**config.mk**
```make
export PLATFORM = asap7
export DESIGN_NAME = relu_layer_sequencer
export DESIGN_NICKNAME = d
export VERILOG_FILES = /design/src/rtl/relu_layer_sequencer.sv
export SDC_FILE = /design/constraint.sdc
export NUM_CORES = 1
export LEC_CHECK = 0
export ABC_AREA = 1
export BUFFER_PORTS_ARGS = -buffer_cell BUFx2_ASAP7_75t_R
export CORE_ASPECT_RATIO = 1.25
export CORE_UTILIZATION = 30
export CORNER = WC
export CTS_CLUSTER_DIAMETER = 40
export DETAILED_ROUTE_END_ITERATION = 8
export PLACE_DENSITY_LB_ADDON = 0.3
export SKIP_CTS_REPAIR_TIMING = 1
export SYNTH_ARGS = -nofsm -noshare
export SYNTH_HDL_FRONTEND = slang
export SYNTH_SLANG_ARGS = --single-unit
```
**constraint.sdc**
```tcl
# times in ps, capacitances in fF
create_clock -name ap_clk -period 760 [get_ports ap_clk]
set_input_delay 38 -clock ap_clk [delete_from_list [all_inputs] [get_ports ap_clk]]
set_output_delay 38 -clock ap_clk [all_outputs]
set_load 2 [all_outputs]
```
**src/rtl/relu_layer_sequencer.sv**
```systemverilog
// relu_layer_sequencer
// Streams an N_ELEM-element signed fixed-point vector from an input memory through one
// shared ReLU datapath into an output memory, counting strictly positive elements.
// Block-level control follows the ap_ctrl_hs handshake.
//
// Ports:
//   ap_clk, ap_rst             clock (rising edge) and synchronous active-high reset
//   ap_start                   request to process one vector (sampled only in IDLE)
//   ap_done, ap_ready          one-cycle pulse when the vector is complete
//   ap_idle                    high while waiting for ap_start
//   x_address0, x_ce0, x_q0    input memory read port (data one cycle after x_ce0)
//   y_address0, y_ce0, y_we0   output memory write port
//   y_d0                       ReLU result, DATA_W-1 bits
//   n_pos                      count of elements > 0, stable from ap_done to next start
module relu_layer_sequencer #(
    parameter int DATA_W = 32,
    parameter int N_ELEM = 16,
    parameter int ADDR_W = 4
) (
    input  logic              ap_clk,
    input  logic              ap_rst,
    input  logic              ap_start,
    output logic              ap_done,
    output logic              ap_idle,
    output logic              ap_ready,
    output logic [ADDR_W-1:0] x_address0,
    output logic              x_ce0,
    input  logic [DATA_W-1:0] x_q0,
    output logic [ADDR_W-1:0] y_address0,
    output logic              y_ce0,
    output logic              y_we0,
    output logic [DATA_W-2:0] y_d0,
    output logic [ADDR_W:0]   n_pos
);

    localparam logic [1:0] StIdle = 2'd0;
    localparam logic [1:0] StRun  = 2'd1;
    localparam logic [1:0] StDone = 2'd2;

    localparam logic [ADDR_W:0]   NElem    = (ADDR_W + 1)'(N_ELEM);
    localparam logic [ADDR_W-1:0] LastAddr = ADDR_W'(N_ELEM - 1);

    logic [1:0]        state_q, state_d;
    logic [ADDR_W:0]   rd_idx_q, rd_idx_d;   // next element to read
    logic              x_ce_q, x_ce_d;
    logic [ADDR_W-1:0] x_addr_q, x_addr_d;
    logic              wr_vld_q, wr_vld_d;   // x_q0 carries valid data this cycle
    logic [ADDR_W-1:0] y_addr_q, y_addr_d;
    logic [DATA_W-2:0] y_hold_q, y_hold_d;   // last written result, held between writes
    logic [ADDR_W:0]   n_pos_q, n_pos_d;

    logic              x_pos;
    logic [DATA_W-2:0] relu_val;

    always_comb begin
        // Strictly positive: sign clear and at least one magnitude bit set.
        x_pos    = ~x_q0[DATA_W-1] & (|x_q0[DATA_W-2:0]);
        relu_val = x_pos ? x_q0[DATA_W-2:0] : '0;

        state_d  = state_q;
        rd_idx_d = rd_idx_q;
        x_ce_d   = 1'b0;
        x_addr_d = x_addr_q;
        wr_vld_d = 1'b0;
        y_addr_d = y_addr_q;
        y_hold_d = y_hold_q;
        n_pos_d  = n_pos_q;

        case (state_q)
            StIdle: begin
                if (ap_start) begin
                    state_d  = StRun;
                    x_ce_d   = 1'b1;
                    x_addr_d = '0;
                    rd_idx_d = (ADDR_W + 1)'(1);
                    n_pos_d  = '0;
                end
            end
            StRun: begin
                if (rd_idx_q < NElem) begin
                    x_ce_d   = 1'b1;
                    x_addr_d = rd_idx_q[ADDR_W-1:0];
                    rd_idx_d = rd_idx_q + (ADDR_W + 1)'(1);
                end
                // Write side trails the read side by one cycle.
                wr_vld_d = x_ce_q;
                if (x_ce_q) begin
                    y_addr_d = x_addr_q;
                end
                if (wr_vld_q) begin
                    y_hold_d = relu_val;
                    if (x_pos) begin
                        n_pos_d = n_pos_q + (ADDR_W + 1)'(1);
                    end
                    if (y_addr_q == LastAddr) begin
                        state_d = StDone;
                    end
                end
            end
            StDone: begin
                state_d = StIdle;
            end
            default: begin
                state_d = StIdle;
            end
        endcase
    end

    always_ff @(posedge ap_clk) begin
        if (ap_rst) begin
            state_q  <= StIdle;
            rd_idx_q <= '0;
            x_ce_q   <= 1'b0;
            x_addr_q <= '0;
            wr_vld_q <= 1'b0;
            y_addr_q <= '0;
            y_hold_q <= '0;
            n_pos_q  <= '0;
        end else begin
            state_q  <= state_d;
            rd_idx_q <= rd_idx_d;
            x_ce_q   <= x_ce_d;
            x_addr_q <= x_addr_d;
            wr_vld_q <= wr_vld_d;
            y_addr_q <= y_addr_d;
            y_hold_q <= y_hold_d;
            n_pos_q  <= n_pos_d;
        end
    end

    always_comb begin
        ap_idle    = (state_q == StIdle);
        ap_done    = (state_q == StDone);
        ap_ready   = (state_q == StDone);
        x_ce0      = x_ce_q;
        x_address0 = x_addr_q;
        y_ce0      = wr_vld_q;
        y_we0      = wr_vld_q;
        y_address0 = y_addr_q;
        // The result is combinational from x_q0 on write cycles, otherwise the held value.
        y_d0       = wr_vld_q ? relu_val : y_hold_q;
        n_pos      = n_pos_q;
    end

endmodule

```
== After elaboration in Yosys (flattened, before gate mapping) ==
Index checks and enable logic that the tools add are counted.
Operators by class
  add/sub/neg operators: 2
  $lt $le $gt $ge: 1
  equality and inequality tests: 8
  muxes and demuxes: 19
  bitwise logic cells: 3
  reductions and logical operators: 8
Operator list (number)
  $mux 31: 2
  $reduce_or 31->1: 1
  $mux 5: 5
  $pmux 5 s2: 2
  $add 5x1->5 const B: 2
  $ne 2x2->1 const B: 5
  $mux 4: 2
  $pmux 4 s2: 1
  $mux 2: 3
  $reduce_and 3->1: 2
  $lt 5x5->1 const B: 1
  $eq 4x4->1 const B: 1
  $pmux 2 s2: 1
  $reduce_and 4->1: 1
  $eq 2x1->1 const B: 1
  $eq 2x2->1 const B: 1
  $logic_not 2->1: 1
  $mux 1: 2
  $not 1->1: 2
  $pmux 1 s2: 1
  $reduce_and 2->1: 1
  $reduce_bool 2->1: 1
  $reduce_or 2->1: 1
  $and 1x1->1: 1
Storage, ports and cells
  register bits after elaboration: 53
  input port bits: 35
  word-level logic and storage cells: 49

== Logic depth before layout (Yosys ltp) ==
Gate-level depths: netlist of run 1.
  depth after elaboration: 5
  gate-level depth with buffers: 8
  gate-level depth less buffers: 8

== Worst setup path after synthesis of run 1 ==
Ideal clock, no wire load.
  kind: register to register
  start point: register state_q[0]
  end point: register x_addr_q[0], in the netlist x_address0[0]
  library setup time: 26.9 ps
  arrival: 357.8 ps
  data required time: 733.1 ps
  path slack: 375.3 ps
  stages on the path, launching flop included: 8
  period minus slack after synthesis: 384.7 ps
  cell sequence: DFFHQNx1 AND2x4 NAND2x1 OAI21x1 INVx2 AO21x1 OA211x2 BUFx6f
Between the ends
  longest elaborated chain between the ends: 3
  elaborated cells on any way between the ends: 7
  those cells by class: eq/ne (3); mux (1); reduce/logical (3)
Ends and longest elaborated chain
  from (decl): line 43  | logic [1:0] state_q, state_d;
  from (signal assigned): line 111  | state_q <= StIdle;
  from (signal assigned): line 120  | state_q <= state_d;
  $logic_not 2->1 (*)
  via ap_idle: line 24  | output logic ap_idle,
  $ne 2x2->1 (no source line) / $reduce_bool 2->1 (equally long branches)
  $reduce_and 3->1 (no source line)
  to (signal assigned): line 123  | x_addr_q <= x_addr_d;
  to (decl): line 46  | logic [ADDR_W-1:0] x_addr_q, x_addr_d;
The timed path passes the listed nets; every way through them passes the cells marked *.
A chain may end at the register's enable or synchronous reset.

== Final worst setup path of run 1 ==
  start point: register wr_vld_q, in the netlist y_ce0
  end point: output y_d0[28]
Between the ends
  longest elaborated chain between the ends: 1
Ends and longest elaborated chain
  from (decl): line 47  | logic wr_vld_q, wr_vld_d;
  from (signal assigned): line 124  | wr_vld_q <= wr_vld_d;
  $mux 31
  to (decl): line 32  | output logic [DATA_W-2:0] y_d0,
Every way passes these cells.

==> results of run 1 <==
==> area by class of cell <==
class,instances,area (um^2)
fill,872,103
multi-input combinational,275,26.8
sequential,53,15.5
timing repair buffer,87,6.36
inverter,91,4.10
tap,104,3.03
clock buffer,8,0.729
==> registers in the layout, summed over array words and instances, names as in the netlist <==
name        cells
state_q         2
rd_idx_q        5
n_pos           5
x_ce0           1
y_hold_q       31
x_address0      4
y_ce0           1
y_address0      4
==> where the power goes <==
group	leakage (nW)	internal [mW]	switching, mW
clock	11.1	0.0123	0.0188
combinational	578	0.0248	0.0282
sequential	142	0.0734	0.00331
==> routing by layer <==
metal  share of wire (%)  wire length, um  global-route usage (%)
M6                     0                0                       0
M3                    51              529                    13.0
M5                   4.6               47                    1.83
M4                   6.5               67                    1.82
M7                     0                0                       0
M2                    38              387                    12.1
==> cell usage in the layout (no fill, tap or decap) <==
cell type / netlist / final
INVx1: 87 / 86
BUFx4: 0 / 5
INVx4: 1 / 1
NOR2x2: 1 / 1
NOR2x1: 33 / 33
AND2x2: 42 / 42
AO22x1: 3 / 3
INVx3: 1 / 1
AOI21x1: 39 / 39
INVx2: 2 / 3
OA211x2: 6 / 6
OR2x2: 31 / 31
AND3x1: 6 / 6
DFFHQNx1: 53 / 53
OR4x1: 1 / 1
OA21x2: 35 / 35
XOR2x2: 2 / 2
BUFx3: 1 / 1
BUFx2: 28 / 89
AND2x4: 1 / 1
AOI221x1: 1 / 1
OAI21x1: 7 / 7
NAND2x1: 29 / 29
AO21x1: 36 / 36
NOR3x1: 2 / 2
==> path summary, 6_finish.rpt <==
| kind | from | end | slack [ps] |
|---|---|---|---|
| setup / recovery | y_ce0$_SDFF_PP0_ | y_d0[28] | 177 |
| hold / removal | ap_start | rd_idx_q[1]$_SDFFE_PP0P_ | 32 |
| setup reg to reg | state_q[1]$_SDFFE_PP0P_ | x_address0[0]$_SDFFE_PP0P_ | 239 |
| hold reg to reg | rd_idx_q[3]$_SDFFE_PP0P_ | rd_idx_q[3]$_SDFFE_PP0P_ | 90 |
==> cell usage after synthesis, types with 3 or more instances <==
| master | instances | share of area, % |
|---|---|---|
| AND3x1 | 6 | 1.1 |
| AO22x1 | 3 | 0.81 |
| OA211x2 | 6 | 1.4 |
| INVx1 | 87 | 7.8 |
| NOR2x1 | 33 | 5.9 |
| OAI21x1 | 7 | 1.7 |
| OR2x2 | 31 | 5.6 |
| AOI21x1 | 39 | 9.4 |
| OA21x2 | 35 | 7.4 |
| BUFx2 | 28 | 4.2 |
| NAND2x1 | 29 | 5.2 |
| DFFHQNx1 | 53 | 32 |
| AND2x2 | 42 | 7.6 |
| AO21x1 | 36 | 6.5 |
==> worst max-delay path, stage by stage (launching register included) <==
cell and delay (ps):
DFFHQNx1 114, INVx2 89, BUFx3 97, AND2x2 52
INVx1 13, OA21x2 40, INVx1 16, BUFx2 31
==> kinds of logic after synthesis <==
logic type,after synthesis
flops,53
compound gates,127
xor+xnor,2
simple gates,146
buf+inv,121
==> impl_metrics.json, run 1 <==
{
  "core-area_um2": 159,
  "cts_root_buf": "BUFx4",
  "die_y_um": 16.2,
  "antenna-diode-count": 0,
  "ant_nets": 0,
  "end_kind": "output port",
  "yosysWarnings": 1,
  "r2r_cells": 7,
  "critPathMaxFanout": 33,
  "ys.flop_type": "DFFHQNx1",
  "synthSimpleGateAreaFrac_pct": 26.9,
  "grt_use_total_pct": 5.96,
  "worstHoldPathCells": 4,
  "portBuffers": 84,
  "rsz0062_at_grt": "no",
  "drc": 0,
  "worstSetupStartpointType": "flop",
  "die_w_um": 13.4,
  "cts_buffers": 5,
  "synth-compound-area-share_pct": 27.6,
  "syn_to_final_growth_pct": 16.2,
  "placed_area_um2": 55.7,
  "dp.cells": 610,
  "tightest_slew_ps": 270,
  "routabilityCongestion": 0.529,
  "dp_worst_setup_slack_ps": 253,
  "synth-xor-area-share_pct": 0.660,
  "overflow": 0,
  "status": "finished, final reports clean",
  "power_density_nw_per_um2": 2860,
  "num_rows": 52,
  "layout-drive-gt1-share_pct": 42.4,
  "cts.sink_count": 53,
  "first_pass_iters": 2,
  "netlist_area_um2": 48.6,
  "maxCapViolCount": 0,
  "finalNonFillerCells": 618,
  "grt_pass1_wl_um": 1680,
  "routed_wl_um": 1030,
  "period_share_pct": 76.8,
  "vias_per_cell": 5.80,
  "clock-skew-final_ps": 5.66,
  "h-tree-depth": 2,
  "ys_seq_elements": 53,
  "clock_latency_ps": 84,
  "async_reset_ff_share_pct": 0,
  "criticalPathCategory": "reg -> out",
  "slew_headroom_pct": 15.7,
  "syn_inst": 449,
  "utilization_pct": 35.4,
  "synth_area_per_cell_um2": 0.108,
  "pin_count": 85,
  "fmax_mhz": 1710,
  "whs_ps": 32.4,
  "min_path_type": "in -> reg",
  "yosysSeqAreaShare_pct": 31.8,
  "clk_path_buf_depth": 2,
  "finalPower_mw": 0.162,
  "hold_viol": 0,
  "synthAdderAreaFrac_pct": 0,
  "fin_nets": 548,
  "setup_violations": 0,
  "drv_slew": 0,
  "stdcell_area_um2": 56.4,
  "clkTransAtPathRegs_ps": 42,
  "p_leak_nw": 731,
  "ir_drop_mv": 0.792,
  "tritoncts": "done",
  "synth_comb_area_leader": "compound AO/OA/AOI/OAI gates",
  "setup_tns_ps": 0,
  "first_iter_violations": 77,
  "dp_hpwl_um": 812,
  "start_util_pct": 30.5,
  "dieArea_um2": 217,
  "worstPathArrival_ps": 545,
  "grt_pass1_vias": 3631,
  "wire_per_inst_um": 1.67,
  "vias": 3584,
  "min_period_ps": 583,
  "yosys.cell_types.count": 25,
  "finalWorstSetupSlack_ps": 177,
  "syn_nets": 484,
  "required_ps": 722,
  "grt_max_degree": 42
}
Power figures use the tool's default switching activity.
==> run 2: changes to the inputs <==
ABC_AREA = 0   (was 1)
clock period = 550 ps   (was 760 ps; I/O delays follow)
==> run 2 against run 1 <==
The run now ends with negative hold slack unresolved. Synthesized cell count shrank 24%. Core utilization up 2.9 points. Die area down 14%. Sequential power rose by 20%. Sequential share of layout area grew 3.3 points. Count of clock-buffer cells in the layout decreased by 1. Flip-flop and latch count stayed put. Design area down 11%. Register-to-register slack worse by 140 ps. Global-route usage down 0.14 points.
==> impl_metrics.json, run 2 <==
{
  "violations": "negative hold slack",
  "maxCapViolCount": 0,
  "antenna-diode-count": 0,
  "min_path_type": "in -> reg",
  "critPathMaxFanout": 31,
  "slew_headroom_pct": 29.7,
  "hold_viol": 1,
  "core-area_um2": 132,
  "clkTransAtPathRegs_ps": 45,
  "netlist_area_um2": 40.6,
  "start_util_pct": 30.8,
  "yosysSeqAreaShare_pct": 38.1,
  "h-tree-depth": 2,
  "vias": 3210,
  "min_to": "y_hold_q[18]$_SDFFE_PP0P_",
  "criticalPathCategory": "in -> out",
  "overflow": 0,
  "final_common_cell": "BUFx2",
  "synthTopCellsByCount": "DFFHQNx1, INVx1, AND2x2",
  "die_w_um": 12.4,
  "pin_count": 85,
  "dp_hpwl_um": 644,
  "grt_pass1_vias": 2951,
  "p_leak_nw": 709,
  "largest_register_ffs": 31,
  "ys.flop_type": "DFFHQNx1",
  "worstSetupStartpointType": "primary input",
  "yosysTopAreaCell": "DFFHQNx1",
  "ir_drop_mv": 1.35,
  "status": "finished with violations",
  "fin_nets": 469,
  "end_kind": "output port",
  "clk_path_buf_depth": 2,
  "cts_buffers": 5,
  "worstPathArrival_ps": 480,
  "worstHoldPathCells": 3,
  "ant_nets": 0,
  "r2r_end": "y_hold_q[2]$_SDFFE_PP0P_",
  "yosysWarnings": 1,
  "first_iter_violations": 65,
  "tightest_slew_ps": 225,
  "setup_tns_ps": 0,
  "grt_pass1_wl_um": 1410,
  "min_from": "x_q0[18]",
  "routed_wl_um": 902,
  "drv_slew": 0,
  "num_rows": 47,
  "die_y_um": 15,
  "utilization_pct": 38.3,
  "clock-skew-final_ps": 5.45,
  "drc": 0,
  "clock_latency_ps": 85,
  "routabilityCongestion": 0.528,
  "syn_inst": 342,
  "syn_nets": 377,
  "grt_max_degree": 49,
  "setup_violations": 0,
  "wire_per_inst_um": 1.71,
  "fmax_mhz": 1970,
  "power_density_nw_per_um2": 3280,
  "first_pass_iters": 4,
  "grt_use_total_pct": 5.82,
  "synth_top_cell_area_share_pct": 38.1,
  "r2r_cells": 5,
  "rsz0062_at_grt": "no",
  "final_cell_mix": "BUFx2, DFFHQNx1, INVx1, AND2x2",
  "synth_area_per_cell_um2": 0.119,
  "dieArea_um2": 186,
  "layout-drive-gt1-share_pct": 40.7,
  "vias_per_cell": 6.07,
  "cts.sink_count": 53,
  "ys_seq_elements": 53,
  "r2r_start": "state_q[0]$_SDFFE_PP0P_",
  "min_period_ps": 507,
  "syn_to_final_growth_pct": 24.3,
  "whs_ps": -0.113,
  "yosys.cell_types.count": 23,
  "period_share_pct": 92.2,
  "portBuffers": 84,
  "regMostFlops": "y_hold_q",
  "async_reset_ff_share_pct": 0,
  "synth.area.top_cells": "DFFHQNx1, AO22x1, AND2x2",
  "ff2ff_setup_slack_ps": 103,
  "required_ps": 523,
  "tritoncts": "done",
  "cts_root_buf": "BUFx4"
}
==> run 2: layout make-up <==
cell class | instances | area [um^2]
Sequential cell | 53 | 15.5
Timing Repair Buffer | 114 | 8.34
Tap cell | 94 | 2.74
Clock buffer | 7 | 0.831
Fill cell | 684 | 81.2
Inverter | 53 | 2.33
Clock inverter | 1 | 0.102
Multi-Input combinational cell | 207 | 20.6
==> run 2: cells by family after synthesis <==
family / share of synthesized area (%)
buffers and inverters: 11.1
DFF: 38.1
AOI/OAI and AO/OA: 23.9
and+or+nand+nor: 26.6
xor gates and xnor gates: 0.395
==> run 2: worst max path at each step <==
stage | cells after the start | end | from
2_1_floorplan | 7 | y_hold_q[1]$_SDFFE_PP0P_ | y_ce0$_SDFF_PP0_
3_3_place_gp | 8 | y_d0[30] | x_q0[7]
3_5_place_dp | 8 | y_d0[30] | x_q0[7]
4_1_cts | 8 | y_d0[30] | x_q0[7]
5_1_grt | 9 | y_d0[30] | x_q0[7]
6_report | 9 | y_d0[16] | x_q0[8]
==> run 2: metal layers <==
| layer | wire, um | GRT usage [%] | up-vias | share of wire (%) |
|---|---|---|---|---|
| M3 | 431 | 11.6 | 172 | 48 |
| M1 | - | - | 1307 | - |
| M4 | 75 | 1.95 | 43 | 8.3 |
| M2 | 354 | 12.8 | 1688 | 39 |
| M5 | 40 | 1.98 | 0 | 4.4 |
| M7 | 0 | 0 | - | 0 |
| M6 | 0 | 0 | 0 | 0 |
==> run 2: power breakdown <==
| group | internal [mW] | switching [mW] |
|---|---|---|
| Clock | 0.0224 | 0.0289 |
| Sequential | 0.0909 | 0.00129 |
| Combinational | 0.0101 | 0.0108 |
| Total | 0.123 | 0.0410 |
==> run 2: through the flow <==
step / power (mW) / setup WS [ps] / instances / cell area (um^2) / hold WS [ps]
floorplan: 0.109 / 144 / 342 / 40.6 / 22.3
global placement: 0.115 / 72.7 / 494 / 47.5 / 70.5
detailed placement: 0.115 / 66.7 / 494 / 47.5 / 70.4
CTS: 0.164 / 65.2 / 502 / 48.4 / -30.0
global route: 0.170 / 25.2 / 529 / 50.4 / -0.555
finish: 0.165 / 42.7 / 529 / 50.4 / -0.113
==> run 2: critical path, cell delays in order <==
cell and delay (ps):
BUFx2 23, BUFx2 31, OR4x1 61, OR5x1 74, OR4x1 75, AND3x1 35, BUFx3 55, AO22x1 58
BUFx2 37
==> run 3: changes to the inputs <==
BUFFER_PORTS_ARGS = not set   (was -buffer_cell BUFx2_ASAP7_75t_R)
DONT_BUFFER_PORTS = 1   (was not set)
==> run 3 against run 2 <==
The flow now finishes without violations. Maximum frequency up 5.8%. Clock skew increased by 0.78 ps. Combinational power decreased by 24%. Clock power rose by 2%. Cell count shrank 8.7%. Hold slack better by 6.3 ps. Global-route usage fell by 0.093 points. Sequential share of layout area grew 2.2 points. Count of clock-buffer cells in the layout rose by 1. Power is 2.6% lower. First-iteration DRC count is 52% lower. Core utilization is 2.5 points lower. Critical path type is now reg -> reg.
==> impl_metrics.json, run 3 (synthesis results as in run 2) <==
{
  "r2r_start": "state_q[0]$_SDFFE_PP0P_",
  "min_path_type": "in -> reg",
  "h-tree-depth": 2,
  "cts_buffers": 5,
  "clock_latency_ps": 85,
  "dp_hpwl_um": 632,
  "tritoncts": "done",
  "core-area_um2": 132,
  "cts_root_buf": "BUFx4",
  "period_share_pct": 87.2,
  "hold_viol": 0,
  "die_w_um": 12.4,
  "dieArea_um2": 186,
  "portBuffers": 0,
  "grt_max_degree": 49,
  "routed_wl_um": 961,
  "regMostFlops": "y_hold_q",
  "min_period_ps": 480,
  "final_common_cell": "BUFx2",
  "ir_drop_mv": 1.01,
  "final_cell_mix": "BUFx2, DFFHQNx1, INVx1, AND2x2",
  "layout-drive-gt1-share_pct": 33.9,
  "start_util_pct": 30.8,
  "fmax_mhz": 2080,
  "wire_per_inst_um": 1.99,
  "finalPower_mw": 0.161,
  "first_iter_violations": 31,
  "worstSetupStartpointType": "flop",
  "overflow": 0,
  "placed_area_um2": 41.3,
  "ant_nets": 0,
  "routabilityCongestion": 0.524,
  "rsz0062_at_grt": "no",
  "syn_to_final_growth_pct": 16.1,
  "slew_headroom_pct": 27.8,
  "p_leak_nw": 646,
  "clkPwrFrac_pct": 32.4,
  "setup_violations": 0,
  "stdcell_area_um2": 47.1,
  "first_pass_iters": 3,
  "vias": 3017,
  "required_ps": 614,
  "criticalPathCategory": "reg -> reg",
  "worstPathArrival_ps": 543,
  "cts.sink_count": 53,
  "critPathMaxFanout": 35,
  "switching_share_pct": 23.6,
  "startpoint": "state_q[0]$_SDFFE_PP0P_",
  "min_from": "ap_rst",
  "fin_nets": 423,
  "grt_pass1_vias": 2574,
  "p_sw_mw": 0.0379,
  "whs_ps": 6.19,
  "power.internal_mw": 0.122,
  "clk_path_buf_depth": 2,
  "antenna-diode-count": 0,
  "vias_per_cell": 6.25,
  "power_density_nw_per_um2": 3420,
  "die_y_um": 15,
  "num_rows": 47,
  "maxCapViolCount": 0,
  "p_seq_share_pct": 57.4,
  "grt_use_total_pct": 5.73,
  "drv_slew": 0,
  "pin_count": 85,
  "drc": 0,
  "clock-skew-final_ps": 6.22,
  "grt_pass1_wl_um": 1360,
  "tightest_slew_ps": 231,
  "end_kind": "flop",
  "status": "finished, final reports clean",
  "largest_register_ffs": 31,
  "setup_tns_ps": 0,
  "p_comb_share_pct": 10.2,
  "clkTransAtPathRegs_ps": 45
}
[run 3: area by class of cell]
cell class	instances	area (um^2)
timing repair buffer	68	4.97
multi-input combinational	207	20.6
sequential	53	15.5
tap	94	2.74
fill	684	84.5
inverter	53	2.33
clock buffer	8	0.948
[run 3: worst paths after layout]
check                              end  slack [ps]  cells past startpoint
max          y_hold_q[30]$_SDFFE_PP0P_          70                      6
min              n_pos[4]$_SDFFE_PP0P_           6                      3
max reg2reg  y_hold_q[30]$_SDFFE_PP0P_          70                      6
min reg2reg    state_q[1]$_SDFFE_PP0P_         105                      2
[run 3: per-layer routing]
| metal | vias up | part of all wire, % | track usage (%) | routed length (um) |
|---|---|---|---|---|
| M2 | 1565 | 36 | 12.1 | 347 |
| M4 | 55 | 12 | 2.78 | 113 |
| M6 | 0 | 0 | 0 | 0 |
| M3 | 180 | 46 | 10.6 | 441 |
| M7 | - | 0 | 0 | 0 |
| M1 | 1215 | - | - | - |
| M5 | 2 | 6.1 | 2.70 | 59 |
[run 3: per-stage QoR]
| step | utilization [%] | cells | setup WS, ps |
|---|---|---|---|
| final | 35.8 | 483 | 70.3 |
| after global routing | 35.8 | 483 | 49.6 |
| after CTS | 32.1 | 417 | 27.3 |
| after detailed placement | 31.4 | 409 | 77.4 |
| after global placement | 31.4 | 409 | 80.0 |
| after floorplan | - | 342 | 144 |
[run 3: critical path: stages, from the launching register on]
cell and delay [ps]:
DFFHQNx1 108, INVx1 40, AND3x1 58, AND3x2 126
AO21x1 57, BUFx2 27, AND2x2 27
[run 3: power by group through the flow]
| stage | Sequential (mW) | Combinational, mW | Clock, mW |
|---|---|---|---|
| 6_report | 0.0923 | 0.0163 | 0.0522 |
| 3_5_place_dp | 0.0963 | 0.0124 | 0 |
| 2_1_floorplan | 0.0962 | 0.0125 | 0 |
| 5_1_grt | 0.0924 | 0.0174 | 0.0557 |
| 3_3_place_gp | 0.0963 | 0.0124 | 0 |
| 4_1_cts | 0.0923 | 0.0124 | 0.0537 |
